### src/rtl/tt_um_uart_rx.sv
// 8N1 UART receiver for Tiny Tapeout: serial rx on ui_in[0], byte on uo_out,
// sticky status flags on uio_out[4:0], flags cleared by a rising edge on ui_in[1].
module tt_um_uart_rx #(
  parameter int unsigned CLKS_PER_BIT = 434,
  parameter int unsigned CNT_W        = 16
) (
  input  logic       clk,
  input  logic       rst_n,
  input  logic       ena,
  input  logic [7:0] ui_in,
  output logic [7:0] uo_out,
  input  logic [7:0] uio_in,
  output logic [7:0] uio_out,
  output logic [7:0] uio_oe
);

  localparam logic [1:0] StIdle  = 2'd0;
  localparam logic [1:0] StStart = 2'd1;
  localparam logic [1:0] StData  = 2'd2;
  localparam logic [1:0] StStop  = 2'd3;

  localparam logic [CNT_W-1:0] BitLast  = CNT_W'(CLKS_PER_BIT - 1);
  localparam logic [CNT_W-1:0] HalfLast = CNT_W'(CLKS_PER_BIT / 2 - 1);

  logic             rx_s1_q, rx_s2_q;
  logic             ack_s1_q, ack_s2_q, ack_s3_q;
  logic [1:0]       state_q, state_d;
  logic [CNT_W-1:0] cnt_q, cnt_d;
  logic [2:0]       idx_q, idx_d;
  logic [7:0]       shift_q, shift_d;
  logic [7:0]       data_q;
  logic             valid_q;
  logic             ready_q, overrun_q, frame_err_q;
  logic             good_stop, bad_stop, ack_evt, busy;

  logic unused;
  assign unused = ^{uio_in, ui_in[7:2]};

  always_ff @(posedge clk or negedge rst_n) begin
    if (!rst_n) begin
      rx_s1_q  <= 1'b1;
      rx_s2_q  <= 1'b1;
      ack_s1_q <= 1'b0;
      ack_s2_q <= 1'b0;
      ack_s3_q <= 1'b0;
    end else begin
      rx_s1_q  <= ui_in[0];
      rx_s2_q  <= rx_s1_q;
      ack_s1_q <= ui_in[1];
      ack_s2_q <= ack_s1_q;
      ack_s3_q <= ack_s2_q;
    end
  end

  // Flags are retained while disabled, so acks are ignored too.
  assign ack_evt = ena & ack_s2_q & ~ack_s3_q;

  always_comb begin
    state_d   = state_q;
    cnt_d     = cnt_q;
    idx_d     = idx_q;
    shift_d   = shift_q;
    good_stop = 1'b0;
    bad_stop  = 1'b0;
    if (!ena) begin
      state_d = StIdle;
      cnt_d   = '0;
      idx_d   = '0;
    end else begin
      case (state_q)
        StIdle: begin
          if (!rx_s2_q) begin
            state_d = StStart;
            cnt_d   = '0;
          end
        end
        StStart: begin
          if (cnt_q == HalfLast) begin
            cnt_d = '0;
            if (!rx_s2_q) begin
              state_d = StData;
              idx_d   = '0;
            end else begin
              state_d = StIdle;
            end
          end else begin
            cnt_d = cnt_q + CNT_W'(1);
          end
        end
        StData: begin
          if (cnt_q == BitLast) begin
            cnt_d   = '0;
            shift_d = {rx_s2_q, shift_q[7:1]};
            if (idx_q == 3'd7) begin
              state_d = StStop;
            end else begin
              idx_d = idx_q + 3'd1;
            end
          end else begin
            cnt_d = cnt_q + CNT_W'(1);
          end
        end
        StStop: begin
          if (cnt_q == BitLast) begin
            cnt_d     = '0;
            state_d   = StIdle;
            good_stop = rx_s2_q;
            bad_stop  = ~rx_s2_q;
          end else begin
            cnt_d = cnt_q + CNT_W'(1);
          end
        end
        default: begin
          state_d = StIdle;
          cnt_d   = '0;
        end
      endcase
    end
  end

  always_ff @(posedge clk or negedge rst_n) begin
    if (!rst_n) begin
      state_q <= StIdle;
      cnt_q   <= '0;
      idx_q   <= '0;
      shift_q <= '0;
    end else begin
      state_q <= state_d;
      cnt_q   <= cnt_d;
      idx_q   <= idx_d;
      shift_q <= shift_d;
    end
  end

  // A byte landing with the ack wins over it; overrun only counts an unacked byte.
  always_ff @(posedge clk or negedge rst_n) begin
    if (!rst_n) begin
      data_q      <= '0;
      valid_q     <= 1'b0;
      ready_q     <= 1'b0;
      overrun_q   <= 1'b0;
      frame_err_q <= 1'b0;
    end else begin
      valid_q <= good_stop;
      if (good_stop) begin
        data_q <= shift_q;
      end
      if (good_stop) begin
        ready_q <= 1'b1;
      end else if (ack_evt) begin
        ready_q <= 1'b0;
      end
      if (ack_evt) begin
        overrun_q <= 1'b0;
      end else if (good_stop && ready_q) begin
        overrun_q <= 1'b1;
      end
      if (bad_stop) begin
        frame_err_q <= 1'b1;
      end else if (ack_evt) begin
        frame_err_q <= 1'b0;
      end
    end
  end

  assign busy    = (state_q != StIdle);
  assign uo_out  = data_q;
  assign uio_out = {3'b000, busy, frame_err_q, overrun_q, ready_q, valid_q};
  assign uio_oe  = 8'b0001_1111;

endmodule

### config.mk
export PLATFORM = asap7
export DESIGN_NAME = tt_um_uart_rx
export DESIGN_NICKNAME = d
export VERILOG_FILES = /design/src/rtl/tt_um_uart_rx.sv
export SDC_FILE = /design/constraint.sdc
export NUM_CORES = 1
export LEC_CHECK = 0
export BUFFER_PORTS_ARGS = -buffer_cell BUFx2_ASAP7_75t_R
export CAP_MARGIN = 20
export CORE_UTILIZATION = 54
export CORNER = WC
export DETAILED_ROUTE_END_ITERATION = 6
export MAX_ROUTING_LAYER = M5
export PLACE_DENSITY = 0.76
export SYNTH_ARGS = -nofsm -noshare
export SYNTH_HDL_FRONTEND = slang
export SYNTH_SLANG_ARGS = --single-unit
### constraint.sdc
# times in ps, capacitances in fF
create_clock -name clk -period 1030 [get_ports clk]
set_input_delay 0 -clock clk [delete_from_list [all_inputs] [get_ports clk]]
set_output_delay 0 -clock clk [all_outputs]
set_load 1 [all_outputs]
==> flow_summary.json <==
{
  "p_total_uw": 69.5,
  "setup_tns_ps": 0,
  "final_cell_mix": "51 x TIEHIx1, 46 x DFFASRHQNx1, 39 x BUFx2, 24 x INVx1, 23 x AND2x2",
  "htree_levels": 2,
  "grtUsageTotal_pct": 8.67,
  "avgSynthCellArea_um2": 0.150,
  "drcViolationCount": 0,
  "clock_skew_ps": 9.47,
  "post-dp-hpwl_um": 378,
  "dieWidth_um": 10.1,
  "layout_min_cycle_time_ps": 491,
  "setup_slack_ps": 539,
  "wirelength_m2_um": 207,
  "clkTransAtPathRegs_ps": 65,
  "critPathMaxFanout": 6,
  "grt_pass1_vias": 1996,
  "grt_pass1_wl_um": 881,
  "overflow": 0,
  "via_per_inst": 5.88,
  "cts_resized": 0,
  "die_h_um": 10.1,
  "cts.sinks": 46,
  "status": "complete, no violations",
  "nets": 327,
  "antenna_cells_inserted": 0,
  "ys_warn_count": 1,
  "fillers": 345,
  "io_buffers": 17,
  "finalWeightedCongestion": 0.535,
  "finalCritPeriodShare_pct": 47.7,
  "dr.pass1.iters": 3,
  "slew_headroom_pct": 36.4,
  "instances_no_fill": 367,
  "die-area_um2": 102,
  "r2r_slack_ps": 539,
  "synth_cell_types": 30,
  "multi_input_area_um2": 14.9,
  "synth_seq_cells": 46,
  "maxSlewViolCount": 0,
  "hold_viol": 0,
  "post_drt_wl_per_cell_um": 1.40,
  "syn_inst": 235,
  "fmax_mhz": 2040,
  "initial_utilization_pct": 56.1,
  "num_vias": 2158,
  "seqCellArea_um2": 17.4,
  "hp-class": "input pin to async pin",
  "clockBufferDepth": 2,
  "core_area_um2": 63.0,
  "postLayoutCellArea_um2": 40.6,
  "synth-seq-area-share_pct": 49.3,
  "vdd_drop_max_v": 0.000602,
  "dpl_cell_area_um2": 38.9,
  "clock_latency_ps": 84,
  "drt_first_iter_violations": 40,
  "route.m4.wl_um": 38,
  "holdWs_ps": 9.24,
  "finalSetupViolations": 0,
  "ant_nets": 0,
  "cts_tree": "built",
  "rsz0062_at_grt": "no",
  "num_io_pins": 43,
  "grt_max_degree": 31,
  "drv_cap": 0,
  "cts_setup_buffers": 0,
  "cp.required_ps": 1088,
  "place_inst": 343,
  "m3WireLength_um": 253,
  "syn_to_final_growth_pct": 15.0,
  "start_kind": "register",
  "routed_wl_um": 513,
  "rows": 29,
  "reg2regPathDepth": 5,
  "arrival_ps": 549,
  "r2r-start": "cnt_q[3]$_DFFE_PN0P_",
  "fin_util_pct": 64.5,
  "netlist_area_um2": 35.3,
  "final_common_cell": "TIEHIx1",
  "cts-buffers-inserted": 5,
  "cp-end-kind": "register",
  "p_leak_nw": 394,
  "synth-main-ff-cell": "DFFASRHQNx1",
  "p_per_area_nw_per_um2": 1710,
  "root_buffer": "BUFx2",
  "dp_slack_ps": 553,
  "worstMarginPinSlew_ps": 203,
  "synth_async_sr_flop_share_pct": 100,
  "critical_path_class": "register to register",
  "drive_gt1_share_pct": 30.4,
  "r2r_end": "cnt_q[12]$_DFFE_PN0P_",
  "routed.top_layer": "M5"
}
## Yosys cell counts, types with 3 or more instances
master | number | area share [%]
DFFASRHQNx1 | 46 | 49
INVx1 | 24 | 3.0
AND2x2 | 23 | 5.7
BUFx2 | 20 | 4.1
AND3x1 | 15 | 3.7
NAND2x1 | 15 | 3.7
OA21x2 | 13 | 3.8
OAI21x1 | 10 | 3.3
OR3x1 | 10 | 2.5
AOI21x1 | 8 | 2.6
OR4x1 | 6 | 1.7
XOR2x2 | 6 | 2.7
AND4x1 | 5 | 1.4
AO21x1 | 4 | 0.99
NOR2x1 | 4 | 0.99
NOR3x1 | 4 | 1.8
AO31x2 | 3 | 2.0
BUFx6f | 3 | 1.2
## routing by layer
layer / vias up / track usage (%)
M1: 861 / -
M2: 1191 / 15.2
M3: 89 / 13.2
M4: 17 / 2.23
M5: 0 / 1.99
M6: 0 / -
M7: - / -
## power by group
group          leakage (nW)  switching [mW]  internal (mW)
logic                   282         0.00996        0.00743
registers               103         0.00239         0.0306
clock network          8.60          0.0136        0.00514
## worst max-delay path by stage
stage,start,to,slack (ps),cells after the start
finish,cnt_q[3]$_DFFE_PN0P_,cnt_q[12]$_DFFE_PN0P_,539,5
global route,cnt_q[3]$_DFFE_PN0P_,cnt_q[12]$_DFFE_PN0P_,526,5
CTS,cnt_q[3]$_DFFE_PN0P_,cnt_q[12]$_DFFE_PN0P_,537,5
detailed placement,cnt_q[3]$_DFFE_PN0P_,cnt_q[12]$_DFFE_PN0P_,553,5
global placement,cnt_q[3]$_DFFE_PN0P_,cnt_q[12]$_DFFE_PN0P_,557,5
floorplan,cnt_q[3]$_DFFE_PN0P_,cnt_q[12]$_DFFE_PN0P_,572,5
## sequential cells by signal, indices dropped and copies added (netlist names)
signal	flops
uo_out	8
state_q	2
shift_q	8
rx_s2_q	1
idx_q	3
ack_s2_q	1
ready_q	1
ack_s3_q	1
valid_q	1
ack_s1_q	1
cnt_q	16
rx_s1_q	1
overrun_q	1
frame_err_q	1
## repair_timing
item | in CTS | in global routing
hold buffers | 16 | 0
endpoints found under the setup margin | 0 | 0
hold endpoints to repair | 24 | 0
## worst max-delay path, stage by stage, from the launching register on
cell and delay (ps):
DFFASRHQNx1 137, OR4x1 83, OR4x1 80, OR4x1 80, XOR2x2 57, AND2x2 28
## logic make-up after synthesis
kind of cell,count (synthesis),synth area share (%)
AND/OR/NAND/NOR,91,24.6
buffers and inverters,47,8.33
flip-flops,46,49.3
AO/OA/AOI/OAI,42,14.3
XOR/XNOR,7,3.18
other,2,0.248
## area by class of cell
| cell class | instances | share of cell area [%] |
|---|---|---|
| clock inverters | 3 | 0.610 |
| well taps | 58 | 4.16 |
| inverters | 24 | 2.58 |
| tie cells | 57 | 6.14 |
| multi-input cells | 140 | 36.6 |
| clock buffers | 5 | 0.897 |
| repair buffers | 34 | 6.10 |
| flip-flops and latches | 46 | 42.9 |
Power figures use the tool's default switching activity.
